The PDK used here is ASAP7 with modified .lib files: the timing, capacitance and power values were changed, while the .lef, .gds and wire RC files are unchanged. All results below are for the modified .lib, and differ from what the original PDK gives.

### src/rtl/lda_line_engine_pkg.sv
// Shared types and width helpers for the Bresenham line engine.
package lda_pkg;

   localparam int LDA_XW = 9;
   localparam int LDA_YW = 9;
   localparam int LDA_CW = 3;

   function automatic int lda_width(input int xw, input int yw);
      return ((xw > yw) ? xw : yw) + 2;
   endfunction

   // Signed width of dx/dy/err/e2: e2 = 2*err must fit without overflow.
   localparam int LDA_W = lda_width(LDA_XW, LDA_YW);

   typedef enum logic [1:0] {
      IDLE = 2'd0,
      DRAW = 2'd1,
      DONE = 2'd2
   } lda_state_t;

   typedef struct packed {
      logic [LDA_XW-1:0] x0;
      logic [LDA_YW-1:0] y0;
      logic [LDA_XW-1:0] x1;
      logic [LDA_YW-1:0] y1;
      logic [LDA_CW-1:0] color;
   } lda_cmd_t;

endpackage

### src/rtl/lda_line_engine_step.sv
// One Bresenham step: next point and error term from the current ones.
module lda_step
   import lda_pkg::*;
#(
   parameter int XW = 9,
   parameter int YW = 9,
   parameter int W  = lda_width(XW, YW)
) (
   input  logic [XW-1:0]        x,
   input  logic [YW-1:0]        y,
   input  logic signed [W-1:0]  err,
   input  logic signed [W-1:0]  dx,
   input  logic signed [W-1:0]  dy,
   input  logic                 right,
   input  logic                 down,
   output logic [XW-1:0]        x_nxt,
   output logic [YW-1:0]        y_nxt,
   output logic signed [W-1:0]  err_nxt
);

   localparam logic [XW-1:0] X_ONE = XW'(1);
   localparam logic [YW-1:0] Y_ONE = YW'(1);

   logic signed [W-1:0] e2;

   // Both tests use the pre-step e2; the two err increments accumulate.
   always_comb begin
      e2      = err <<< 1;
      x_nxt   = x;
      y_nxt   = y;
      err_nxt = err;
      if (e2 >= dy) begin
         err_nxt = err_nxt + dy;
         x_nxt   = right ? x + X_ONE : x - X_ONE;
      end
      if (e2 <= dx) begin
         err_nxt = err_nxt + dx;
         y_nxt   = down ? y + Y_ONE : y - Y_ONE;
      end
   end

endmodule

### src/rtl/lda_line_engine.sv
// Bresenham line engine: command in, back-pressured pixel stream out, done pulse.
// Define LDA_CLIP_EN to suppress pixels outside H_RES x V_RES.
//
// state | meaning
// IDLE  | waiting for a command, cmd_ready high
// DRAW  | presenting / stepping through line points
// DONE  | one-cycle o_done pulse, then back to IDLE
module lda_line_engine
   import lda_pkg::*;
#(
   parameter int XW    = 9,
   parameter int YW    = 9,
   parameter int CW    = 3,
   parameter int H_RES = 320,
   parameter int V_RES = 240
) (
   input  logic          clk,
   input  logic          reset,
   input  logic          cmd_valid,
   output logic          cmd_ready,
   input  logic [XW-1:0] X0,
   input  logic [YW-1:0] Y0,
   input  logic [XW-1:0] X1,
   input  logic [YW-1:0] Y1,
   input  logic [CW-1:0] COLOR,
   input  logic          i_abort,
   output logic          o_valid,
   input  logic          i_ready,
   output logic [XW-1:0] o_X,
   output logic [YW-1:0] o_Y,
   output logic [CW-1:0] o_COLOR,
   output logic          o_done,
   output logic          o_busy
);

   localparam int W = lda_width(XW, YW);

`ifdef LDA_CLIP_EN
   localparam bit CLIP_EN = 1'b1;
`else
   localparam bit CLIP_EN = 1'b0;
`endif

   localparam logic [XW:0] H_LIM = (XW+1)'(H_RES);
   localparam logic [YW:0] V_LIM = (YW+1)'(V_RES);

   function automatic logic on_screen(input logic [XW-1:0] x, input logic [YW-1:0] y);
      return !CLIP_EN || (({1'b0, x} < H_LIM) && ({1'b0, y} < V_LIM));
   endfunction

   lda_state_t          state_q, state_d;
   logic [XW-1:0]       x_q, x_d, x1_q, x1_d;
   logic [YW-1:0]       y_q, y_d, y1_q, y1_d;
   logic [CW-1:0]       color_q, color_d;
   logic signed [W-1:0] dx_q, dx_d, dy_q, dy_d, err_q, err_d;
   logic                right_q, right_d, down_q, down_d;
   logic                valid_q, valid_d, done_q, done_d;
   logic                ready_q, ready_d, busy_q, busy_d;

   logic [XW-1:0]       x_step, adx;
   logic [YW-1:0]       y_step, ady;
   logic signed [W-1:0] err_step, dx_new, dy_new;
   logic                right_new, down_new, at_end;

   lda_step #(.XW(XW), .YW(YW), .W(W)) u_step (
      .x       (x_q),
      .y       (y_q),
      .err     (err_q),
      .dx      (dx_q),
      .dy      (dy_q),
      .right   (right_q),
      .down    (down_q),
      .x_nxt   (x_step),
      .y_nxt   (y_step),
      .err_nxt (err_step)
   );

   always_comb begin
      right_new = (X1 >= X0);
      down_new  = (Y1 >= Y0);
      adx       = right_new ? X1 - X0 : X0 - X1;
      ady       = down_new  ? Y1 - Y0 : Y0 - Y1;
      dx_new    = $signed({{(W-XW){1'b0}}, adx});
      dy_new    = -$signed({{(W-YW){1'b0}}, ady});
      at_end    = (x_q == x1_q) && (y_q == y1_q);
   end

   always_comb begin
      state_d = state_q;
      x_d     = x_q;
      y_d     = y_q;
      x1_d    = x1_q;
      y1_d    = y1_q;
      color_d = color_q;
      dx_d    = dx_q;
      dy_d    = dy_q;
      err_d   = err_q;
      right_d = right_q;
      down_d  = down_q;
      valid_d = valid_q;
      done_d  = 1'b0;
      ready_d = ready_q;
      busy_d  = busy_q;
      case (state_q)
         IDLE: begin
            if (cmd_valid) begin
               state_d = DRAW;
               x_d     = X0;
               y_d     = Y0;
               x1_d    = X1;
               y1_d    = Y1;
               color_d = COLOR;
               dx_d    = dx_new;
               dy_d    = dy_new;
               err_d   = dx_new + dy_new;
               right_d = right_new;
               down_d  = down_new;
               valid_d = on_screen(X0, Y0);
               ready_d = 1'b0;
               busy_d  = 1'b1;
            end
         end
         DRAW: begin
            if (i_abort) begin
               state_d = IDLE;
               valid_d = 1'b0;
               ready_d = 1'b1;
               busy_d  = 1'b0;
            end else if (!valid_q || i_ready) begin
               // A hidden (clipped) point advances without waiting for the sink.
               if (at_end) begin
                  state_d = DONE;
                  valid_d = 1'b0;
                  done_d  = 1'b1;
               end else begin
                  x_d     = x_step;
                  y_d     = y_step;
                  err_d   = err_step;
                  valid_d = on_screen(x_step, y_step);
               end
            end
         end
         DONE: begin
            state_d = IDLE;
            ready_d = 1'b1;
            busy_d  = 1'b0;
         end
         default: begin
            state_d = IDLE;
            valid_d = 1'b0;
            ready_d = 1'b1;
            busy_d  = 1'b0;
         end
      endcase
   end

   always_ff @(posedge clk or negedge reset) begin
      if (!reset) begin
         state_q <= IDLE;
         x_q     <= '0;
         y_q     <= '0;
         x1_q    <= '0;
         y1_q    <= '0;
         color_q <= '0;
         dx_q    <= '0;
         dy_q    <= '0;
         err_q   <= '0;
         right_q <= 1'b0;
         down_q  <= 1'b0;
         valid_q <= 1'b0;
         done_q  <= 1'b0;
         ready_q <= 1'b1;
         busy_q  <= 1'b0;
      end else begin
         state_q <= state_d;
         x_q     <= x_d;
         y_q     <= y_d;
         x1_q    <= x1_d;
         y1_q    <= y1_d;
         color_q <= color_d;
         dx_q    <= dx_d;
         dy_q    <= dy_d;
         err_q   <= err_d;
         right_q <= right_d;
         down_q  <= down_d;
         valid_q <= valid_d;
         done_q  <= done_d;
         ready_q <= ready_d;
         busy_q  <= busy_d;
      end
   end

   assign cmd_ready = ready_q;
   assign o_valid   = valid_q;
   assign o_X       = x_q;
   assign o_Y       = y_q;
   assign o_COLOR   = color_q;
   // An abort landing in DONE swallows the pulse.
   assign o_done    = done_q & ~i_abort;
   assign o_busy    = busy_q;

endmodule

### config.mk
export PLATFORM = asap7
export DESIGN_NAME = lda_line_engine
export DESIGN_NICKNAME = d
export VERILOG_FILES = /design/src/rtl/lda_line_engine_pkg.sv /design/src/rtl/lda_line_engine_step.sv /design/src/rtl/lda_line_engine.sv
export SDC_FILE = /design/constraint.sdc
export NUM_CORES = 1
export LEC_CHECK = 0
export ABC_AREA = 1
export BC_NLDM_LIB_FILES = /design/modified/asap7sc7p5t_AO_RVT_FF_nldm_211120.lib /design/modified/asap7sc7p5t_INVBUF_RVT_FF_nldm_220122.lib /design/modified/asap7sc7p5t_OA_RVT_FF_nldm_211120.lib /design/modified/asap7sc7p5t_SIMPLE_RVT_FF_nldm_211120.lib /design/modified/asap7sc7p5t_SEQ_RVT_FF_nldm_220123.lib
export BUFFER_PORTS_ARGS = -buffer_cell BUFx3_ASAP7_75t_R
export CAP_MARGIN = 5
export CORE_MARGIN = 1
export CORE_UTILIZATION = 36
export CORNER = BC
export CTS_CLUSTER_SIZE = 28
export DETAILED_ROUTE_END_ITERATION = 6
export PLACE_DENSITY_LB_ADDON = 0.1
export SLEW_MARGIN = 20
export SYNTH_ARGS = -nofsm -noshare
export SYNTH_HDL_FRONTEND = slang
export SYNTH_SLANG_ARGS = --single-unit
### constraint.sdc
# times in ps, capacitances in fF
create_clock -name clk -period 730 [get_ports clk]
set_input_delay 36.5 -clock clk [delete_from_list [all_inputs] [get_ports clk]]
set_output_delay 36.5 -clock clk [all_outputs]
set_load 2 [all_outputs]
### asap7_excerpts/config.mk
# Excerpt of asap7/config.mk
# The design's config.mk overrides what is set with ?=.
export DONT_USE_CELLS          = *x1p*_ASAP7* *xp*_ASAP7*
export DONT_USE_CELLS          += SDF* ICG*
export IO_PLACER_H             ?= M4
export IO_PLACER_V             ?= M5
export PLACE_DENSITY ?= 0.60
export MIN_ROUTING_LAYER       ?= M2
export MIN_CLK_ROUTING_LAYER   ?= M4
export MAX_ROUTING_LAYER       ?= M7
### asap7_excerpts/tech.lef
# Excerpt of asap7/lef/asap7_tech_1x_201209.lef
LAYER M2
  TYPE ROUTING ;
  DIRECTION HORIZONTAL ;
  WIDTH 0.018 ;
  PITCH 0.045 0.036 ;
END M2
LAYER M3
  TYPE ROUTING ;
  DIRECTION VERTICAL ;
  PITCH 0.036 ;
  WIDTH 0.018 ;
END M3
LAYER M4
  TYPE ROUTING ;
  DIRECTION HORIZONTAL ;
  PITCH 0.048 ;
  WIDTH 0.024 ;
END M4
LAYER M5
  TYPE ROUTING ;
  DIRECTION VERTICAL ;
  PITCH 0.048 ;
  WIDTH 0.024 ;
END M5
LAYER M6
  TYPE ROUTING ;
  DIRECTION HORIZONTAL ;
  PITCH 0.064 ;
  WIDTH 0.032 ;
END M6
LAYER M7
  TYPE ROUTING ;
  DIRECTION VERTICAL ;
  PITCH 0.064 ;
  WIDTH 0.032 ;
  TYPE ROUTING ;
  DIRECTION VERTICAL ;
END M7
# Excerpt of asap7/lef/asap7sc7p5t_28_R_1x_220121a.lef
SITE asap7sc7p5t
  CLASS CORE ;
  SIZE 0.054 BY 0.270 ;
END asap7sc7p5t
### asap7_excerpts/setRC.tcl
# Excerpt of asap7/setRC.tcl
# kohm/um and fF/um, for estimates until the routed wires are extracted.
set_layer_rc -layer M2 -resistance 4.62311E-02 -capacitance 1.84542E-01
set_layer_rc -layer M3 -resistance 3.63251E-02 -capacitance 1.53955E-01
set_layer_rc -layer M4 -resistance 2.03083E-02 -capacitance 1.89434E-01
set_layer_rc -layer M5 -resistance 1.93005E-02 -capacitance 1.71593E-01
set_layer_rc -layer M6 -resistance 1.18619E-02 -capacitance 1.76146E-01
set_layer_rc -layer M7 -resistance 1.25311E-02 -capacitance 1.47030E-01
set_wire_rc -signal -resistance 3.23151E-02 -capacitance 1.73323E-01
set_wire_rc -clock -resistance 5.13971E-02 -capacitance 1.44549E-01
### asap7_excerpts/modified/cells.lib
/* modified .lib: these are not the original PDK's values */
/* Excerpt of the modified library that the flow read. Cells: for some kinds of gate, the type with
   the most total area after synthesis of the first run. Some cells of the worst setup path after
   synthesis of the first run are included. Some of that path's arcs have their delay table, with
   only the index points near the path's slews and loads. Where several tables fit an arc's edges,
   the slowest sets its delay; tables that set no delay on this path are left out. Further tables
   are examples, with their first few index points only. Units and nominal conditions, the same in
   each file, are given once. Other cells, attributes and tables are omitted. */
/* /design/modified/asap7sc7p5t_AO_RVT_FF_nldm_211120.lib (modified) */
library (asap7sc7p5t_AO_RVT_FF_nldm_211120) {
  delay_model : table_lookup;
  capacitive_load_unit (1,ff);
  leakage_power_unit : "1pW";
  time_unit : "1ps";
  voltage_unit : "1V";
  nom_voltage : 0.77;
  lu_table_template (delay_template_7x7_x1) {
    variable_1 : input_net_transition;
    variable_2 : total_output_net_capacitance;
  }
  cell (AO21x1_ASAP7_75t_R) {
    area : 0.08748;
    leakage_power () {
      value : 77.0942;
    }
    pin (Y) {
      direction : output;
      function : "(A1 * A2) + (B)";
      timing () {
        related_pin : "B";
        timing_sense : positive_unate;
        timing_type : combinational;
        when : "(!A1 * A2)";
        cell_rise (delay_template_7x7_x1) {
          index_1 ("10, 20");
          index_2 ("0.72, 1.44");
          values ( \
            "17.866, 21.047", \
            "21.0695, 24.3163" \
          );
        }
      }
    }
    pin (A1) {
      direction : input;
      capacitance : 0.576607;
    }
    pin (A2) {
      direction : input;
      capacitance : 0.589781;
    }
    pin (B) {
      direction : input;
      capacitance : 0.590051;
    }
  }
}
/* /design/modified/asap7sc7p5t_INVBUF_RVT_FF_nldm_220122.lib (modified) */
library (asap7sc7p5t_INVBUF_RVT_FF_nldm_211120) {
  lu_table_template (delay_template_7x7_x1) {
    variable_1 : input_net_transition;
    variable_2 : total_output_net_capacitance;
  }
  cell (BUFx2_ASAP7_75t_R) {
    area : 0.0729;
    leakage_power () {
      value : 112.202;
    }
    pin (Y) {
      direction : output;
      function : "A";
    }
    pin (A) {
      direction : input;
      capacitance : 0.571272;
    }
  }
  cell (BUFx6f_ASAP7_75t_R) {
    area : 0.1458;
    pin (Y) {
      direction : output;
      function : "A";
      timing () {
        related_pin : "A";
        timing_sense : positive_unate;
        timing_type : combinational;
        cell_rise (delay_template_7x7_x1) {
          index_1 ("5, 10");
          index_2 ("2.88, 5.76, 11.52");
          values ( \
            "21.353, 24.5976, 30.2082", \
            "24.3624, 27.5905, 33.1524" \
          );
        }
      }
    }
    pin (A) {
      direction : input;
      capacitance : 1.31983;
    }
  }
  cell (INVx1_ASAP7_75t_R) {
    area : 0.04374;
    leakage_power () {
      value : 46.6412;
    }
    pin (Y) {
      direction : output;
      function : "!A";
      timing () {
        related_pin : "A";
        timing_sense : negative_unate;
        timing_type : combinational;
        cell_fall (delay_template_7x7_x1) {
          index_1 ("40, 80, 160");
          index_2 ("0.72, 1.44, 2.88");
          values ( \
            "13.559, 18.8742, 27.1067", \
            "16.8288, 23.9612, 34.8304", \
            "20.3635, 29.8771, 44.4612" \
          );
        }
      }
    }
    pin (A) {
      direction : input;
      capacitance : 0.622182;
    }
  }
}
/* /design/modified/asap7sc7p5t_OA_RVT_FF_nldm_211120.lib (modified) */
library (asap7sc7p5t_OA_RVT_FF_nldm_211120) {
  lu_table_template (delay_template_7x7_x1) {
    variable_1 : input_net_transition;
    variable_2 : total_output_net_capacitance;
  }
  cell (OAI21x1_ASAP7_75t_R) {
    area : 0.11664;
    leakage_power () {
      value : 127.289;
    }
    pin (Y) {
      direction : output;
      function : "(!A1 * !A2) + (!B)";
      timing () {
        related_pin : "A1";
        timing_sense : negative_unate;
        timing_type : combinational;
        cell_rise (delay_template_7x7_x1) {
          index_1 ("5, 10, 20");
          index_2 ("0.72, 1.44, 2.88");
          values ( \
            "11.8174, 14.7871, 20.5328", \
            "14.1508, 17.0739, 22.8372", \
            "18.0449, 21.6605, 27.8341" \
          );
        }
      }
    }
    pin (A1) {
      direction : input;
      capacitance : 1.17725;
    }
    pin (A2) {
      direction : input;
      capacitance : 1.02497;
    }
    pin (B) {
      direction : input;
      capacitance : 1.30995;
    }
  }
}
/* /design/modified/asap7sc7p5t_SIMPLE_RVT_FF_nldm_211120.lib (modified) */
library (asap7sc7p5t_SIMPLE_RVT_FF_nldm_250407) {
  lu_table_template (delay_template_7x7) {
    variable_1 : input_net_transition;
    variable_2 : total_output_net_capacitance;
  }
  power_lut_template (power_template_7x7) {
    variable_1 : input_transition_time;
    variable_2 : total_output_net_capacitance;
  }
  cell (AND3x1_ASAP7_75t_R) {
    area : 0.08748;
    cell_leakage_power : 55.4548;
    leakage_power () {
      value : 55.4548;
    }
    pin (Y) {
      direction : output;
      function : "(A * B * C)";
      timing () {
        related_pin : "A";
        timing_sense : positive_unate;
        timing_type : combinational;
        cell_rise (delay_template_7x7) {
          index_1 ("5, 10, 20");
          index_2 ("0.72, 1.44");
          values ( \
            "22.7688, 26.4694", \
            "24.584, 28.264", \
            "28.1822, 31.8814" \
          );
        }
      }
    }
    pin (A) {
      direction : input;
      capacitance : 0.738254;
    }
    pin (B) {
      direction : input;
      capacitance : 0.692065;
    }
    pin (C) {
      direction : input;
      capacitance : 0.729321;
    }
  }
  cell (FAx1_ASAP7_75t_R) {
    area : 0.20412;
    cell_leakage_power : 247.231;
    leakage_power () {
      value : 247.231;
    }
    pin (CON) {
      direction : output;
      function : "(!A * !B) + (!A * !CI) + (!B * !CI)";
      timing () {
        related_pin : "B";
        timing_sense : negative_unate;
        timing_type : combinational;
        when : "(!A * CI)";
        cell_rise (delay_template_7x7) {
          index_1 ("10, 20, 40");
          index_2 ("0.72, 1.44");
          values ( \
            "30.6718, 37.9897", \
            "36.218, 43.5346", \
            "46.0527, 54.6986" \
          );
        }
      }
    }
    pin (SN) {
      direction : output;
      function : "(A * B * !CI) + (A * !B * CI) + (!A * B * CI) + (!A * !B * !CI)";
    }
    pin (A) {
      direction : input;
      capacitance : 1.77765;
    }
    pin (B) {
      direction : input;
      capacitance : 1.95052;
    }
    pin (CI) {
      direction : input;
      capacitance : 1.43662;
    }
  }
  cell (NAND2x1_ASAP7_75t_R) {
    area : 0.08748;
    cell_leakage_power : 64.2601;
    leakage_power () {
      value : 64.2601;
    }
    pin (Y) {
      direction : output;
      function : "(!A) + (!B)";
      internal_power () {
        related_pin : "B";
        rise_power (power_template_7x7) {
          index_1 ("5, 10, 20");
          index_2 ("0.72, 1.44, 2.88");
          values ( \
            "0.370359, 0.404922, 0.436546", \
            "0.337789, 0.367776, 0.402655", \
            "0.326275, 0.344214, 0.368281" \
          );
        }
      }
    }
    pin (A) {
      direction : input;
      capacitance : 0.971082;
    }
    pin (B) {
      direction : input;
      capacitance : 0.972495;
    }
  }
  cell (NAND2x2_ASAP7_75t_R) {
    area : 0.1458;
    pin (Y) {
      direction : output;
      function : "(!A) + (!B)";
      timing () {
        related_pin : "B";
        timing_sense : negative_unate;
        timing_type : combinational;
        cell_rise (delay_template_7x7) {
          index_1 ("20, 40");
          index_2 ("2.88, 5.76, 11.52");
          values ( \
            "17.3728, 23.3401, 33.8082", \
            "22.918, 30.7507, 43.02" \
          );
        }
      }
    }
    pin (A) {
      direction : input;
      capacitance : 1.88918;
    }
    pin (B) {
      direction : input;
      capacitance : 1.99958;
    }
  }
  cell (NOR2x1_ASAP7_75t_R) {
    area : 0.08748;
    cell_leakage_power : 76.6077;
    leakage_power () {
      value : 76.6077;
    }
    pin (Y) {
      direction : output;
      function : "(!A * !B)";
      internal_power () {
        related_pin : "B";
        rise_power (power_template_7x7) {
          index_1 ("5, 10");
          index_2 ("0.72, 1.44, 2.88");
          values ( \
            "0.868338, 0.888405, 0.904545", \
            "0.846026, 0.862668, 0.8846" \
          );
        }
      }
    }
    pin (A) {
      direction : input;
      capacitance : 0.904235;
    }
    pin (B) {
      direction : input;
      capacitance : 0.916478;
    }
  }
  cell (NOR2x2_ASAP7_75t_R) {
    area : 0.1458;
    pin (Y) {
      direction : output;
      function : "(!A * !B)";
      timing () {
        related_pin : "A";
        timing_sense : negative_unate;
        timing_type : combinational;
        cell_fall (delay_template_7x7) {
          index_1 ("20, 40");
          index_2 ("2.88, 5.76");
          values ( \
            "17.9676, 23.3053", \
            "23.1957, 30.1215" \
          );
        }
      }
    }
    pin (A) {
      direction : input;
      capacitance : 1.7499;
    }
    pin (B) {
      direction : input;
      capacitance : 1.84806;
    }
  }
  cell (OR4x1_ASAP7_75t_R) {
    area : 0.10206;
    cell_leakage_power : 63.5098;
    leakage_power () {
      value : 63.5098;
    }
    pin (Y) {
      direction : output;
      function : "(A) + (B) + (C) + (D)";
      timing () {
        related_pin : "A";
        timing_sense : positive_unate;
        timing_type : combinational;
        cell_rise (delay_template_7x7) {
          index_1 ("5, 10");
          index_2 ("0.72, 1.44, 2.88");
          values ( \
            "18.1244, 21.8666, 28.8848", \
            "20.714, 24.4607, 31.4995" \
          );
        }
      }
    }
    pin (A) {
      direction : input;
      capacitance : 0.762039;
    }
    pin (B) {
      direction : input;
      capacitance : 0.711828;
    }
    pin (C) {
      direction : input;
      capacitance : 0.710307;
    }
    pin (D) {
      direction : input;
      capacitance : 0.731314;
    }
  }
  cell (TIEHIx1_ASAP7_75t_R) {
    area : 0.04374;
    cell_leakage_power : 1.27132;
    leakage_power () {
      value : 1.27132;
    }
    pin (H) {
      direction : output;
      function : "1";
    }
  }
  cell (XNOR2x2_ASAP7_75t_R) {
    area : 0.16038;
    cell_leakage_power : 243.897;
    leakage_power () {
      value : 243.897;
    }
    pin (Y) {
      direction : output;
      function : "(A * B) + (!A * !B)";
    }
    pin (A) {
      direction : input;
      capacitance : 1.16882;
    }
    pin (B) {
      direction : input;
      capacitance : 1.09549;
    }
  }
  cell (XOR2x2_ASAP7_75t_R) {
    area : 0.16038;
    pin (Y) {
      direction : output;
      function : "(A * !B) + (!A * B)";
      timing () {
        related_pin : "A";
        timing_sense : non_unate;
        timing_type : combinational;
        cell_fall (delay_template_7x7) {
          index_1 ("10, 20");
          index_2 ("1.44, 2.88");
          values ( \
            "28.3984, 32.004", \
            "32.859, 36.4455" \
          );
        }
      }
    }
    pin (A) {
      direction : input;
      capacitance : 1.07549;
    }
    pin (B) {
      direction : input;
      capacitance : 1.16828;
    }
  }
}
/* /design/modified/asap7sc7p5t_SEQ_RVT_FF_nldm_220123.lib (modified) */
library (asap7sc7p5t_SEQ_RVT_FF_nldm_220123) {
  lu_table_template (delay_template_7x7) {
    variable_1 : input_net_transition;
    variable_2 : total_output_net_capacitance;
  }
  power_lut_template (passive_power_template_7x1) {
    variable_1 : input_transition_time;
  }
  cell (DFFASRHQNx1_ASAP7_75t_R) {
    area : 0.37908;
    leakage_power () {
      value : 181.137;
    }
    pin (QN) {
      direction : output;
      function : "IQN";
      timing () {
        related_pin : "CLK";
        timing_sense : non_unate;
        timing_type : rising_edge;
        cell_rise (delay_template_7x7) {
          index_1 ("5, 10");
          index_2 ("0.72, 1.44, 2.88");
          values ( \
            "54.677, 59.9042, 68.532", \
            "56.9193, 62.1615, 70.7934" \
          );
        }
      }
    }
    pin (CLK) {
      direction : input;
      capacitance : 0.568562;
      internal_power () {
        when : "(!D * !RESETN * !SETN * !QN)";
        rise_power (passive_power_template_7x1) {
          index_1 ("5, 10, 20");
          values ( \
            "0.38133, 0.375812, 0.370468" \
          );
        }
      }
    }
    pin (D) {
      direction : input;
      capacitance : 0.704475;
    }
    pin (RESETN) {
      direction : input;
      capacitance : 0.907287;
    }
    pin (SETN) {
      direction : input;
      capacitance : 1.31584;
    }
    ff (IQN,IQNN) {
      clear : "!SETN";
      clocked_on : "CLK";
      next_state : "!D";
      preset : "!RESETN";
    }
  }
}
The following results are with the modified .lib, not the original.
# Word level (Yosys, flattened, before mapping)
# Index checks and enable logic that the tools add are counted.
[totals] mem_bits_rw=0 inputBits=44 latchBits=0 reg_bits=78 rom_bits=0 mem_count=0 output_inout_bits=25
[classes] n_mux=42 n_div=0 n_mul=0 reduce_logical=12 addsub=12 n_eq_ne=13 bitwise_logic=3 magnitude_cmp=4 shifts=0
[ops] op="$mux W9" n=14
[ops] op="$mux W11" n=6
[ops] op="$pmux W9 S2" n=2
[ops] op="$sub A9 B9 Y9" n=4
[ops] op="$pmux W11 S2" n=1
[ops] op="$add A9 B1 Y9 const B" n=2
[ops] op="$eq A9 B9 Y1" n=2
[ops] op="$ge A9 B9 Y1" n=2
[ops] op="$sub A9 B1 Y9 const B" n=2
[ops] op="$reduce_and A6 Y1" n=2
[ops] op="$add A10 B11 Y11" n=1
[ops] op="$add A11 B10 Y11" n=1
[ops] op="$add A11 B11 Y11" n=1
[ops] op="$ge A11 B11 Y1" n=1
[ops] op="$le A11 B10 Y1" n=1
[ops] op="$mux W1" n=11
[ops] op="$neg A9 Y11" n=1
[ops] op="$ne A2 B2 Y1 const B" n=5
[ops] op="$mux W2" n=4
[ops] op="$ne A3 B3 Y1 const B" n=2
[ops] op="$reduce_and A3 Y1" n=2
[ops] op="$reduce_and A5 Y1" n=1
[ops] op="$ne A2 B1 Y1 const B" n=2
[ops] op="$pmux W1 S2" n=2
[ops] op="other kinds (12)" n=14

# Logic depth before layout (Yosys ltp)
# Gate-level depths: netlist of the first run.
[depth] ltp_word=8 depth_mapped=24

# Hierarchy
# From an unflattened synthesis of the first run, not the netlist that was laid out.
[hier_totals] hier_cells=1376 hier_area_um2=154.840
[modules_own_cells] mod="lda_line_engine" seq_area_each_um2=29.189 instances=1 cells_per_inst=882 area_per_inst_um2=106.303
[modules_own_cells] mod="lda_step" seq_area_each_um2=0.000 instances=1 cells_per_inst=494 area_per_inst_um2=48.537

# Worst setup path after synthesis of the first run
# Ideal clock, no wire load.
[synth_path] kind="input -> register" startpoint="input port Y1[3]" endpoint="register err_q[8]" n_path_buf=1 stages=23 setup_ps=23.5 required_ps=706.5 t_arrival_ps=636.4 setup_slack_ps=70.1 path_cell_list="BUFx6f > XOR2x2 > NOR2x2 > NAND2x2 > NOR2x1 > AOI21x1 > NAND2x2 > NOR2x1 > AO21x1 > XOR2x2 > FAx1 > INVx1 > FAx1 > INVx1 > FAx1 > INVx1 > NAND3x1 > AOI21x1 > NAND2x1 > AOI21x1 > AOI21x1 > NAND2x1 > AOI21x1"
[synth_between] elab_chain_cells=6
[synth_lines] element="from (decl)" line_no="lda_line_engine.sv:24" source="input logic [YW-1:0] Y1,"
[synth_lines] element="$ge A9 B9 Y1" line_no="lda_line_engine.sv:80" source="down_new = (Y1 >= Y0);"
[synth_lines] element="$mux W9" line_no="lda_line_engine.sv:82" source="ady = down_new ? Y1 - Y0 : Y0 - Y1;"
[synth_lines] element="$neg A9 Y11" line_no="lda_line_engine.sv:84" source="dy_new = -$signed({{(W-YW){1'b0}}, ady});"
[synth_lines] element="net dy_new[1]" line_no="lda_line_engine.sv:62" source="logic signed [W-1:0] err_step, dx_new, dy_new;"
[synth_lines] element="$add A10 B11 Y11" line_no="lda_line_engine.sv:115" source="err_d = dx_new + dy_new;"
[synth_lines] element="$mux W11" line_no="lda_line_engine.sv:106" source="if (cmd_valid) begin"
[synth_lines] element="$pmux W11 S2" line_no="lda_line_engine.sv:104" source="case (state_q)"
[synth_lines] element="to (signal assigned)" line_no="lda_line_engine.sv:183" source="err_q <= err_d;"
[synth_lines] element="to (decl)" line_no="lda_line_engine.sv:55" source="logic signed [W-1:0] dx_q, dx_d, dy_q, dy_d, err_q, err_d;"
# The timed path passes the listed nets, and every way through them passes these cells. The select of a mux whose other input is x is not followed.
# A chain may end at the register's enable or synchronous reset.

# Worst setup path in the final report of the first run
[layout_path] startpoint="register dy_q[0]" endpoint="register err_q[8]"
[layout_between] elab_chain_cells=8
[layout_lines] element="from (decl)" line_no="lda_line_engine.sv:55"
[layout_lines] element="from (signal assigned)" line_no="lda_line_engine.sv:182" source="dy_q <= dy_d;"
[layout_lines] element="$add A11 B11 Y11 or $ge A11 B11 Y1 (tied branches)" line_no="lda_line_engine_step.sv:33, lda_line_engine_step.sv:32"
[layout_lines] element="$mux W11 (*)" line_no="lda_line_engine_step.sv:32" source="if (e2 >= dy) begin"
[layout_lines] element="$add A11 B10 Y11" line_no="lda_line_engine_step.sv:37" source="err_nxt = err_nxt + dx;"
[layout_lines] element="$mux W11 (*)" line_no="lda_line_engine_step.sv:36" source="if (e2 <= dx) begin"
[layout_lines] element="$mux W11 (*)" line_no="lda_line_engine.sv:131" source="if (at_end) begin"
[layout_lines] element="$mux W11 (*)" line_no="lda_line_engine.sv:129" source="end else if (!valid_q || i_ready) begin"
[layout_lines] element="$mux W11 (*)" line_no="lda_line_engine.sv:124" source="if (i_abort) begin"
[layout_lines] element="$pmux W11 S2 (*)" line_no="lda_line_engine.sv:104"
# Mark *: on every way between the ends. The rest lies on a longest branch, timed or not. The select of a mux whose other input is x is not followed.

# Cells and area after synthesis of the first run, for the excerpt's cell types
[synth_cells_by_type] lib_cell="DFFASRHQNx1" n=76 total_area_um2=28.810
[synth_cells_by_type] lib_cell="NOR2x1" n=212 total_area_um2=18.546
[synth_cells_by_type] lib_cell="NAND2x1" n=147 total_area_um2=12.860
[synth_cells_by_type] lib_cell="AO21x1" n=117 total_area_um2=10.235
[synth_cells_by_type] lib_cell="INVx1" n=170 total_area_um2=7.436
[synth_cells_by_type] lib_cell="XNOR2x2" n=42 total_area_um2=6.736
[synth_cells_by_type] lib_cell="XOR2x2" n=37 total_area_um2=5.934
[synth_cells_by_type] lib_cell="OAI21x1" n=38 total_area_um2=4.432
[synth_cells_by_type] lib_cell="FAx1" n=10 total_area_um2=2.041
[synth_cells_by_type] lib_cell="BUFx2" n=22 total_area_um2=1.604
[synth_cells_by_type] lib_cell="NAND2x2" n=11 total_area_um2=1.604
[synth_cells_by_type] lib_cell="AND3x1" n=15 total_area_um2=1.312
[synth_cells_by_type] lib_cell="NOR2x2" n=9 total_area_um2=1.312
[synth_cells_by_type] lib_cell="BUFx6f" n=5 total_area_um2=0.729
[synth_cells_by_type] lib_cell="OR4x1" n=2 total_area_um2=0.204
[synth_cells_by_type] lib_cell="TIEHIx1" n=1 total_area_um2=0.044
[synth_cells_by_type] lib_cell="other types (27)" n=206 total_area_um2=25.340
[synth_cells_by_type] lib_cell="total" n=1120 total_area_um2=129.179

# Slew, load and delay along the worst setup path after synthesis of the first run
# Ideal clock, no wire load.
[synth_path_start] kind="input -> register" input_arrival_ps=36.5
[synth_arcs] lib_cell="BUFx6f" pins="A to Y" edge_in_out="rise to rise" input_transition_ps=0.0 load_fF=5.37 cell_delay_ps=21.2 out_arrival_ps=57.7
[synth_arcs] lib_cell="XOR2x2" pins="B to Y" edge_in_out="rise to rise" input_transition_ps=16.6 load_fF=3.92 cell_delay_ps=44.2 out_arrival_ps=101.9
[synth_arcs] lib_cell="NOR2x2" pins="A to Y" edge_in_out="rise to fall" input_transition_ps=22.7 load_fF=3.88 cell_delay_ps=20.6 out_arrival_ps=122.5
[synth_arcs] lib_cell="NAND2x2" pins="B to Y" edge_in_out="fall to rise" input_transition_ps=23.7 load_fF=6.17 cell_delay_ps=25.5 out_arrival_ps=148.0
[synth_arcs] lib_cell="NOR2x1" pins="A to Y" edge_in_out="rise to fall" input_transition_ps=34.6 load_fF=1.01 cell_delay_ps=19.6 out_arrival_ps=167.5
[synth_arcs] lib_cell="AOI21x1" pins="A2 to Y" edge_in_out="fall to rise" input_transition_ps=21.2 load_fF=6.05 cell_delay_ps=38.0 out_arrival_ps=205.5
[synth_arcs] lib_cell="NAND2x2" pins="B to Y" edge_in_out="rise to fall" input_transition_ps=62.1 load_fF=5.44 cell_delay_ps=25.8 out_arrival_ps=231.3
[synth_arcs] lib_cell="NOR2x1" pins="B to Y" edge_in_out="fall to rise" input_transition_ps=35.1 load_fF=0.58 cell_delay_ps=14.2 out_arrival_ps=245.5
[synth_arcs] lib_cell="AO21x1" pins="B to Y" edge_in_out="rise to rise" input_transition_ps=18.4 load_fF=0.99 cell_delay_ps=21.8 out_arrival_ps=267.2
[synth_arcs] lib_cell="XOR2x2" pins="A to Y" edge_in_out="rise to fall" input_transition_ps=15.2 load_fF=2.52 cell_delay_ps=33.4 out_arrival_ps=300.6
[synth_arcs] lib_cell="FAx1" pins="B to CON" edge_in_out="fall to rise" input_transition_ps=15.8 load_fF=0.62 cell_delay_ps=32.9 out_arrival_ps=333.5
[synth_arcs] lib_cell="INVx1" pins="A to Y" edge_in_out="rise to fall" input_transition_ps=49.2 load_fF=1.44 cell_delay_ps=20.0 out_arrival_ps=353.5
[synth_arcs] lib_cell="FAx1" pins="CI to CON" edge_in_out="fall to rise" input_transition_ps=25.3 load_fF=2.75 cell_delay_ps=57.3 out_arrival_ps=410.8
[synth_arcs] lib_cell="INVx1" pins="A to Y" edge_in_out="rise to fall" input_transition_ps=90.3 load_fF=1.44 cell_delay_ps=24.7 out_arrival_ps=435.5
[synth_arcs] lib_cell="FAx1" pins="CI to CON" edge_in_out="fall to rise" input_transition_ps=34.0 load_fF=1.79 cell_delay_ps=52.5 out_arrival_ps=488.0
[synth_arcs] lib_cell="INVx1" pins="A to Y" edge_in_out="rise to fall" input_transition_ps=75.9 load_fF=1.16 cell_delay_ps=20.7 out_arrival_ps=508.7
[synth_arcs] lib_cell="NAND3x1" pins="C to Y" edge_in_out="fall to rise" input_transition_ps=28.3 load_fF=1.01 cell_delay_ps=25.6 out_arrival_ps=534.3
[synth_arcs] lib_cell="AOI21x1" pins="A2 to Y" edge_in_out="rise to fall" input_transition_ps=27.1 load_fF=3.82 cell_delay_ps=24.6 out_arrival_ps=559.0
[synth_arcs] lib_cell="NAND2x1" pins="B to Y" edge_in_out="fall to rise" input_transition_ps=37.1 load_fF=1.01 cell_delay_ps=19.1 out_arrival_ps=578.1
[synth_arcs] lib_cell="AOI21x1" pins="A2 to Y" edge_in_out="rise to fall" input_transition_ps=21.5 load_fF=1.01 cell_delay_ps=13.8 out_arrival_ps=591.9
[synth_arcs] lib_cell="AOI21x1" pins="A2 to Y" edge_in_out="fall to rise" input_transition_ps=22.1 load_fF=0.97 cell_delay_ps=17.6 out_arrival_ps=609.5
[synth_arcs] lib_cell="NAND2x1" pins="B to Y" edge_in_out="rise to fall" input_transition_ps=25.8 load_fF=1.01 cell_delay_ps=12.1 out_arrival_ps=621.6
[synth_arcs] lib_cell="AOI21x1" pins="A2 to Y" edge_in_out="fall to rise" input_transition_ps=15.8 load_fF=0.70 cell_delay_ps=14.8 out_arrival_ps=636.4
[synth_path_end] t_arrival_ps=636.4 required_ps=706.5 setup_slack_ps=70.1

The following results are with the modified .lib, not the original.
==> results of run 1 <==
## cell families after synthesis
family	Yosys count	share of synthesized area, %
simple gates	446	32.9
compound gates	281	23.5
buf+inv	217	8.76
fa+ha+maj	18	2.39
other cells	1	0.0339
xor+xnor	81	10.1
flops	76	22.3
## worst register-to-register path, stage delays in order (launching register included)
cell and delay [ps]:
DFFASRHQNx1 94, NOR2x1 25, FAx1 65, OA22x2 49
AOI21x1 21, FAx1 40, INVx1 28, NAND2x1 22
AO21x1 32, XNOR2x2 35, NOR2x1 13, NOR2x1 24
NOR2x1 31, OA21x2 44, NOR2x1 14, OAI21x1 21
NAND2x1 19, NAND2x1 13, NAND3x1 16, AOI21x1 19
AOI21x1 19
## final cells by class
class	count	area, um2
fillers	1974	204
repair buffers	160	13.5
multi-input cells	826	89.1
tie cells	76	3.32
inverters	182	8.16
clock buffers	13	1.34
well taps	138	4.02
flip-flops and latches	76	28.8
clock inverters	3	0.277
## worst paths after layout
kind                       startpoint    endpoint  slack (ps)  cells past startpoint
max                           dy_q[0]    err_q[8]          68                     20
min                             Y0[8]      o_Y[8]           6                      5
max reg2reg                   dy_q[0]    err_q[8]          68                     20
min reg2reg                    o_busy      o_busy          58                      1
max in group asynchronous       reset     y1_q[3]         551                      7
min in group asynchronous       reset  o_COLOR[2]          19                      5
## registers in the layout (all words and copies together), names as in the netlist
| signal | cells |
|---|---|
| err_q | 10 |
| x1_q | 9 |
| o_valid | 1 |
| o_COLOR | 3 |
| dx_q | 9 |
| o_X | 9 |
| o_busy | 1 |
| state_q | 2 |
| dy_q | 10 |
| right_q | 1 |
| done_q | 1 |
| cmd_ready | 1 |
| o_Y | 9 |
| down_q | 1 |
| y1_q | 9 |
## cell usage in the layout, fill, tap and decap left out, types with 22 or more instances in the layout
cell type,Yosys,layout
NOR2x1,212,211
INVx1,170,170
NAND2x1,147,147
AO21x1,117,117
BUFx3,6,79
BUFx2,22,78
DFFASRHQNx1,76,76
TIEHIx1,1,76
AOI21x1,60,60
XNOR2x2,42,42
OAI21x1,38,38
XOR2x2,37,37
OA21x2,26,26
NAND3x1,22,22
## layer usage
metal	track usage, %	vias to the layer above	routed length [um]
M1	-	3871	-
M2	20.0	5266	1280
M3	17.5	250	1480
M4	1.50	57	122
M5	1.59	0	57
M6	0	0	0
M7	0	-	0
## report_power, final
part | internal (mW) | total [mW] | leakage, nW | switching [mW]
Sequential | 0.245 | 0.332 | 8.33 | 0.0866
Combinational | 0.664 | 1.31 | 92.6 | 0.645
Clock | 0.0564 | 0.121 | 1.58 | 0.0645
## through the flow
step	util (%)	cells	cell area [um2]
final	42.2	1474	148
after global routing	42.2	1474	148
after CTS	41.9	1470	148
after detailed placement	39.9	1379	141
after global placement	39.9	1379	141
after floorplan	-	1195	132
==> out/results.tsv, run 1 <==
stage	metric	value	unit
detailed_routing	first_pass_iters	4	
detailed_routing	routedWlPerCell	1.99	um
synthesis	yosysTopAreaCellShare	22.3	%
timing	slew_violations	0	
timing	fin_crit_sh	90.7	%
detailed_routing	postRouteWirelength	2940	um
placed_design	place_hpwl	2340	um
timing	holdWs	6.19	ps
finish	area_growth	14.9	%
clock_network	cts_hold_buf	75	
clock_network	clk_latency	103	ps
pwr	power_density	11900	mW/mm2
timing	period_needed	662	ps
run_status	status	finished, final reports clean	
clock_network	htreeDepth	3	
worst_hold_path	hp-class	in2reg	
clock_network	tritoncts	built	
clock_network	root_buffer	BUFx4	
synthesis	ys_async_sr_fraction	100	%
timing	fmax	1510	MHz
critical_path	crit_buf_inv	1	
grt	grt_pass1_wl	4640	um
critical_path	critical_path_class	reg2reg	
timing	max_slew_margin	37.0	%
synthesis	synth.most_common_cell	NOR2x1	
grt	grt_pass1_vias	8936	
synthesis	netlist_area	129	um2
critical_path	cp.required	812	ps
synthesis	synth_cell_types	43	
critical_path	cp_top_family	compound AO/OA/AOI/OAI gates	
critical_path	slowest_delay	94	ps
critical_path	cp_max_fo	5	
synthesis	netlist_instances	1120	
floorplan	start_util	36.7	%
synthesis	ys_top_cells_by_area	DFFASRHQNx1 22%, NOR2x1 14%, NAND2x1 10%	
finish	drive_gt1_share	26.0	%
pwr	vdd_drop_max	2.58	mV
synthesis	synth_common_cells	212 x NOR2x1, 170 x INVx1, 147 x NAND2x1	
grt	grt_max_degree	80	
synthesis	synth_area_leader_cell	DFFASRHQNx1	
timing	rsz0062_at_grt	false	
synthesis	synth-main-ff-cell	DFFASRHQNx1	
synthesis	yosys_register_bits	76	
finish	antennaDiodeCount	0	
critical_path	path_cells	NOR2x1, FAx1, OA22x2, AOI21x1, FAx1, INVx1, NAND2x1, AO21x1, XNOR2x2, NOR2x1, NOR2x1, NOR2x1, OA21x2, NOR2x1, OAI21x1, NAND2x1, NAND2x1, NAND3x1, AOI21x1, AOI21x1	
timing	worst_pin_slew	201	ps
clock_network	clk_pin_slew	40	ps
clock_network	cts.repair.resized	0	
timing	finalHoldViolCount	0	
floorplan	ios	69	
floorplan	dieArea	439	um2
grt	grt_use_total	8.39	%
pwr	leakagePower	102	nW
critical_path	start_kind	flop	
timing	setup-tns-final	0	ps
placed_design	routabilityCongestion	0.558	
run	maxCapViolCount	0	
detailed_routing	ant_nets	0	
grt	overflow	0	
clock_network	cts_made_buffers	9	
detailed_routing	remaining_drc_errors	0	
detailed_routing	vias_per_cell	6.41	
synthesis	yosys_warnings	1	
placed_design	io_buffers	68	
clock_network	cts_sinks	76	
floorplan	core_area	352	um2
detailed_routing	vias	9444	
critical_path	crit_top_cell	NOR2x1	
floorplan	die_w	20.9	um
synthesis	yosysSeqAreaShare	22.3	%
timing	finalSetupViolCount	0	
finish	nets	1385	
clock_network	cts_buffer_depth	2	
floorplan	die_h	20.9	um
timing	setup_ws	67.6	ps
clock_network	cts_setup_buffers	0	
placed_design	place_ws	37.9	ps
detailed_routing	drt_iter0_markers	141	
critical_path	cp-end-kind	flop	
floorplan	fp-row-count	69	
synthesis	synth.avg_cell_area	0.115	um2
critical_path	crit_slowest_cell	DFFASRHQNx1	
timing	finClkSkew	7.16	ps
pwr	total_power	1.76	mW
critical_path	worstPathArrival	744	ps
Note: power is estimated with default switching activity, not from simulation.
==> run 2, diff against run 1 <==
--- a/config.mk
+++ b/config.mk
@@ -9,11 +9,14 @@
 export BC_NLDM_LIB_FILES = /design/modified/asap7sc7p5t_AO_RVT_FF_nldm_211120.lib /design/modified/asap7sc7p5t_INVBUF_RVT_FF_nldm_220122.lib /design/modified/asap7sc7p5t_OA_RVT_FF_nldm_211120.lib /design/modified/asap7sc7p5t_SIMPLE_RVT_FF_nldm_211120.lib /design/modified/asap7sc7p5t_SEQ_RVT_FF_nldm_220123.lib
 export BUFFER_PORTS_ARGS = -buffer_cell BUFx3_ASAP7_75t_R
 export CAP_MARGIN = 5
+export CELL_PAD_IN_SITES_DETAIL_PLACEMENT = 0
+export CELL_PAD_IN_SITES_GLOBAL_PLACEMENT = 1
 export CORE_MARGIN = 1
 export CORE_UTILIZATION = 36
 export CORNER = BC
 export CTS_CLUSTER_SIZE = 28
 export DETAILED_ROUTE_END_ITERATION = 6
+export GPL_TIMING_DRIVEN = 0
 export PLACE_DENSITY_LB_ADDON = 0.1
 export SLEW_MARGIN = 20
 export SYNTH_ARGS = -nofsm -noshare
The following results are with the modified .lib, not the original.
==> run 2 against run 1 <==
Net effect: maximum frequency increased by 0.26%; via count rose by 3.4%; worst hold slack better by 0.49 ps; sequential power decreased by 6.6%.
==> out/results.tsv, run 2 (synthesis gave the netlist of run 1 again) <==
stage	metric	value	unit	change
run_status	status	finished, final reports clean		
clock_network	clk_latency	103	ps	about the same
floorplan	start_util	36.7	%	unchanged
finish	layout_commonest_cell	NOR2x1		
timing	rsz0062_at_grt	false		
grt	grt_max_degree	32		-60%
critical_path	cp-end-kind	flop		
floorplan	die_w	20.9	um	unchanged
detailed_routing	drt_iter0_markers	187		+33%
clock_network	cts_made_buffers	9		unchanged
critical_path	cp_max_fo	7		+2
pwr	leakagePower	103	nW	+0.86%
critical_path	start_kind	input port		
placed_design	post_dp_cell_area	143	um2	+1.7%
finish	area_growth	15.8	%	
clock_network	cts_buffer_depth	2		unchanged
timing	fin_crit_sh	90.5	%	-0.24 points
detailed_routing	ant_nets	0		unchanged
worst_hold_path	hold_depth	4		-1
timing	period_needed	661	ps	-1.72 ps
grt	overflow	0		unchanged
finish	nets	1401		+1.2%
placed_design	routabilityCongestion	0.557		-0.23%
critical_path	r2r_cells	20		unchanged
finish	reg_top3	dy_q: 10 flops, err_q: 10 flops		
critical_path	critical_path_class	in2reg		
finish	final_cell_mix	212 x NOR2x1, 170 x INVx1, 147 x NAND2x1		
clock_network	htreeDepth	3		unchanged
clock_network	root_buffer	BUFx4		
clock_network	cts_sinks	76		unchanged
grt	grt_use_total	9.15	%	+0.76 points
detailed_routing	vias	9767		+3.4%
pwr	power_density	11800	mW/mm2	-0.42%
clock_network	cts_hold_buf	70		-6.7%
finish	antennaDiodeCount	0		unchanged
detailed_routing	first_pass_iters	3		-1
finish	fin_area	150	um2	+0.73%
clock_network	cts.repair.resized	0		unchanged
timing	max_slew_margin	55.6	%	+19 points
floorplan	die_h	20.9	um	unchanged
grt	grt_pass1_vias	9041		+1.2%
finish	drive_gt1_share	26.7	%	+0.69 points
timing	fmax	1510	MHz	+0.26%
run	maxCapViolCount	0		unchanged
floorplan	dieArea	439	um2	unchanged
worst_hold_path	hp-class	in2reg		
finish	final_util	42.5	%	+0.31 points
critical_path	cp.required	811	ps	about the same
detailed_routing	postRouteWirelength	3200	um	+8.8%
floorplan	ios	69		unchanged
timing	finalSetupViolCount	0		unchanged
floorplan	fp-row-count	69		unchanged
critical_path	worstPathArrival	742	ps	-2 ps
placed_design	place_hpwl	2560	um	+9.5%
pwr	vdd_drop_max	2.97	mV	+15%
floorplan	core_area	352	um2	unchanged
clock_network	clk_pin_slew	39	ps	about the same
detailed_routing	remaining_drc_errors	0		unchanged
timing	finalHoldViolCount	0		unchanged
timing	slew_violations	0		unchanged
clock_network	tritoncts	built		
placed_design	io_buffers	66		-2.9%
clock_network	cts_setup_buffers	0		unchanged
timing	setup-tns-final	0	ps	unchanged
grt	grt_pass1_wl	4930	um	+6.4%
detailed_routing	vias_per_cell	6.56		+2.4%
detailed_routing	routedWlPerCell	2.15	um	+7.8%
timing	finClkSkew	8.08	ps	+0.914 ps
timing	worst_pin_slew	142	ps	-59.5 ps
run 2: cell count changes in the layout (fill, tap and decap cells not counted), moves of 2 or more:
cell / before / now
BUFx2: 78 / 97
BUFx3: 79 / 71
BUFx4f: 3 / 0
BUFx5: 0 / 2
BUFx6f: 2 / 5
run 2: area by class of cell:
cell class | instances | area (um2)
fillers | 1941 | 203
multi-input cells | 826 | 89.0
flip-flops and latches | 76 | 28.8
repair buffers | 141 | 11.8
inverters | 182 | 8.16
well taps | 138 | 4.02
tie cells | 76 | 3.32
plain buffers | 35 | 3.15
clock buffers | 11 | 1.06
clock inverters | 3 | 0.233
run 2: metal layers:
metal | wire, um | share of wire [%] | global-route usage (%) | up-vias
M5 | 54 | 1.7 | 1.58 | 0
M1 | - | - | - | 3900
M3 | 1680 | 52 | 19.9 | 316
M4 | 155 | 4.8 | 1.52 | 47
M6 | 0 | 0 | 0 | 0
M2 | 1310 | 41 | 21.0 | 5504
M7 | 0 | 0 | 0 | -
run 2: path summary, 6_finish.rpt:
kind,start,to,slack (ps)
worst max-delay path,X1[3],err_q[8],69
worst min-delay path,X1[7],x1_q[7],7
worst max register to register,dy_q[0],err_q[8],82
worst min register to register,o_busy,o_busy,58
max in group asynchronous,reset,cmd_ready,612
min in group asynchronous,reset,err_q[8],16
run 2: power by group:
group | switching (mW) | internal [mW]
Combinational | 0.676 | 0.674
Sequential | 0.0643 | 0.245
Clock | 0.0621 | 0.0452
Total | 0.803 | 0.965
run 2: worst max-delay path, cell delays in order:
cell,delay [ps]
BUFx2,20
BUFx3,29
INVx1,18
NAND2x1,22
NAND2x1,33
NOR2x1,30
AND2x2,32
NAND3x1,19
INVx1,15
NOR2x1,36
NOR2x1,18
AO21x1,29
XOR2x2,36
FAx1,34
INVx1,20
FAx1,61
INVx1,25
FAx1,57
INVx1,22
NAND3x1,27
AOI21x1,26
NAND2x1,21
AOI21x1,15
AOI21x1,18
NAND2x1,17
AOI21x1,17
run 2: per-stage QoR:
stage               setup slack, ps  hold slack, ps  power (mW)  std cells
CTS                            69.2          0.0670        1.78       1485
finish                         69.3            6.68        1.77       1488
floorplan                      70.1           -1.67        1.48       1195
global route                   35.2           0.428        1.84       1488
detailed placement            -14.0            50.2        1.66       1401
global placement              -10.7            61.3        1.66       1399
==> run 3, diff against run 2 <==
--- a/config.mk
+++ b/config.mk
@@ -21,4 +21,6 @@
 export SLEW_MARGIN = 20
 export SYNTH_ARGS = -nofsm -noshare
 export SYNTH_HDL_FRONTEND = slang
+export SYNTH_HIERARCHICAL = 1
+export SYNTH_MINIMUM_KEEP_SIZE = 0
 export SYNTH_SLANG_ARGS = --single-unit
The following results are with the modified .lib, not the original.
==> run 3 against run 2 <==
Net effect: core utilization fell by 0.45 points; worst hold slack got worse by 2.1 ps; global-route usage grew 0.44 points; via count up 19%; critical path type is now reg2reg; largest power group unchanged.
==> out/results.tsv, run 3 <==
stage	metric	value	unit	change
run_status	status	finished, final reports clean		
finish	fin_area	174	um2	+16%
floorplan	die_w	22.5	um	+7.4%
timing	fmax	1450	MHz	-4.5%
detailed_routing	vias	11600		+19%
floorplan	die_h	22.5	um	+7.4%
detailed_routing	vias_per_cell	6.64		+1.2%
timing	finClkSkew	9.79	ps	+1.71 ps
critical_path	cp-end-kind	flop		
run	maxCapViolCount	0		unchanged
finish	area_growth	15.1	%	
pwr	vdd_drop_max	3.04	mV	+2.4%
clock_network	tritoncts	built		
synthesis	synth.avg_cell_area	0.113	um2	-2.2%
finish	reg_top3	dy_q: 10 flops, err_q: 10 flops		
floorplan	fp-row-count	75		+8.7%
critical_path	critical_path_class	reg2reg		
detailed_routing	routedWlPerCell	2.26	um	+5.3%
detailed_routing	drt_iter0_markers	187		unchanged
detailed_routing	ant_nets	0		unchanged
grt	grt_pass1_wl	5980	um	+21%
worst_hold_path	hp-class	in2reg		
timing	worst_pin_slew	180	ps	+37.6 ps
floorplan	core_area	414	um2	+18%
finish	fill_cells	2364		+22%
timing	holdWs	4.60	ps	-2.08 ps
critical_path	r2r-end	err_q[7]		
timing	fin_crit_sh	94.8	%	+4.3 points
clock_network	clk_latency	109	ps	+6 ps
worst_hold_path	worstHoldStart	X0[7]		
finish	multi_input_area	107	um2	+21%
placed_design	routabilityCongestion	0.575		+3.4%
critical_path	cp.required	814	ps	+3 ps
finish	layout_commonest_cell	INVx1		
placed_design	place_inst	1636		+17%
floorplan	dieArea	506	um2	+15%
synthesis	yosys_warnings	33		+32
floorplan	start_util	36.5	%	-0.17 points
critical_path	cp-startpoint	err_q[0]		
clock_network	cts_made_buffers	9		unchanged
synthesis	netlist_area	151	um2	+17%
finish	seq_area	28.8	um2	unchanged
finish	finalNonFillerCells	1746		+17%
grt	overflow	0		unchanged
grt	grt_use_total	9.59	%	+0.44 points
clock_network	htreeDepth	3		unchanged
clock_network	cts_buffer_depth	2		unchanged
critical_path	start_kind	flop		
finish	drive_gt1_share	26.6	%	-0.10 points
timing	setup-tns-final	0	ps	unchanged
clock_network	root_buffer	BUFx4		
timing	finalSetupViolCount	0		unchanged
floorplan	ios	69		unchanged
critical_path	endpoint	err_q[7]		
timing	max_slew_margin	43.9	%	-12 points
detailed_routing	first_pass_iters	4		+1
critical_path	worstPathArrival	776	ps	+34 ps
finish	nets	1645		+17%
pwr	power_density	12300	mW/mm2	+3.7%
finish	final_cell_mix	218 x INVx1, 207 x NOR2x1, 167 x NAND2x1		
detailed_routing	remaining_drc_errors	0		unchanged
critical_path	r2r_slack	38	ps	-44 ps
clock_network	clk_pin_slew	43	ps	+3 ps
timing	slew_violations	0		unchanged
detailed_routing	postRouteWirelength	3950	um	+24%
critical_path	cp_max_fo	9		+2
grt	grt_max_degree	29		-9.4%
timing	period_needed	692	ps	+31.3 ps
critical_path	r2r_cells	25		+25%
synthesis	netlist_instances	1342		+20%
placed_design	post_dp_cell_area	165	um2	+16%
timing	rsz0062_at_grt	false		
grt	grt_pass1_vias	10800		+19%
placed_design	place_hpwl	3280	um	+28%
clock_network	cts_sinks	76		unchanged
finish	antennaDiodeCount	0		unchanged
placed_design	io_buffers	62		-6.1%
pwr	leakagePower	125	nW	+21%
critical_path	rr_startpoint	err_q[0]		
timing	finalHoldViolCount	0		unchanged
-- run 3: where the power goes --
group	total [mW]	internal, mW	switching, mW
Clock	0.128	0.0539	0.0746
Sequential	0.280	0.244	0.0366
Combinational	1.73	0.844	0.882
-- run 3: worst min path at each step --
stage | end | slack, ps | cells after the start
4_1_cts | o_X[7] | 0.05 | 5
2_1_floorplan | cmd_ready | -2 | 0
3_5_place_dp | o_X[7] | 54 | 1
5_1_grt | o_valid | 0.6 | 5
3_3_place_gp | o_busy | 59 | 1
6_report | o_X[7] | 5 | 5
-- run 3: stage by stage --
stage          total power [mW]  utilization, %  setup slack (ps)
6_report                   2.14            42.0              38.0
5_1_grt                    2.23            42.0              4.45
4_1_cts                    2.12            41.8             0.187
3_5_place_dp               1.97            39.9              11.8
3_3_place_gp               1.97            39.7              10.2
2_1_floorplan              1.76               -              65.3
-- run 3: critical path, stage by stage, from the launching register on --
cell and delay (ps):
DFFASRHQNx1 75, INVx3 22, NAND2x1 20, INVx1 15, FAx1 33, INVx1 22, FAx1 38, INVx1 29
FAx1 39, INVx1 23, AO21x2 43, AO21x1 30, NAND2x1 12, INVx1 12, NAND2x1 21, NAND2x1 21
NOR2x1 23, NOR2x1 30, NAND2x1 27, BUFx3 34, OAI21x1 12, NAND2x1 16, NAND2x1 13, AOI21x1 18
OAI21x1 15, OAI21x1 23
-- run 3: what timing repair did --
action | 4_1_cts | 5_1_grt
gates resized for setup | 1 | 3
hold buffers | 85 | 0
setup endpoints to repair | 1 | 3
pin swaps | 0 | 4
endpoints found under the hold margin | 79 | 0
setup buffers | 0 | 10
-- run 3: area by class of cell --
class	count	share of cell area, %
Timing Repair Buffer	159	7.56
Sequential cell	76	16.5
Clock buffer	10	0.569
Inverter	239	6.26
Tie cell	82	2.06
Tap cell	150	2.51
Multi-Input combinational cell	981	61.6
Clock inverter	6	0.486
Buffer	43	2.37
-- run 3: layer usage --
layer / track usage (%) / wire length, um / vias to the layer above
M1: - / - / 4610
M2: 23.2 / 1700 / 6527
M3: 20.0 / 1980 / 409
M4: 1.73 / 215 / 48
M5: 1.42 / 56 / 2
M6: 0 / 0 / 0
M7: 0 / 0 / -
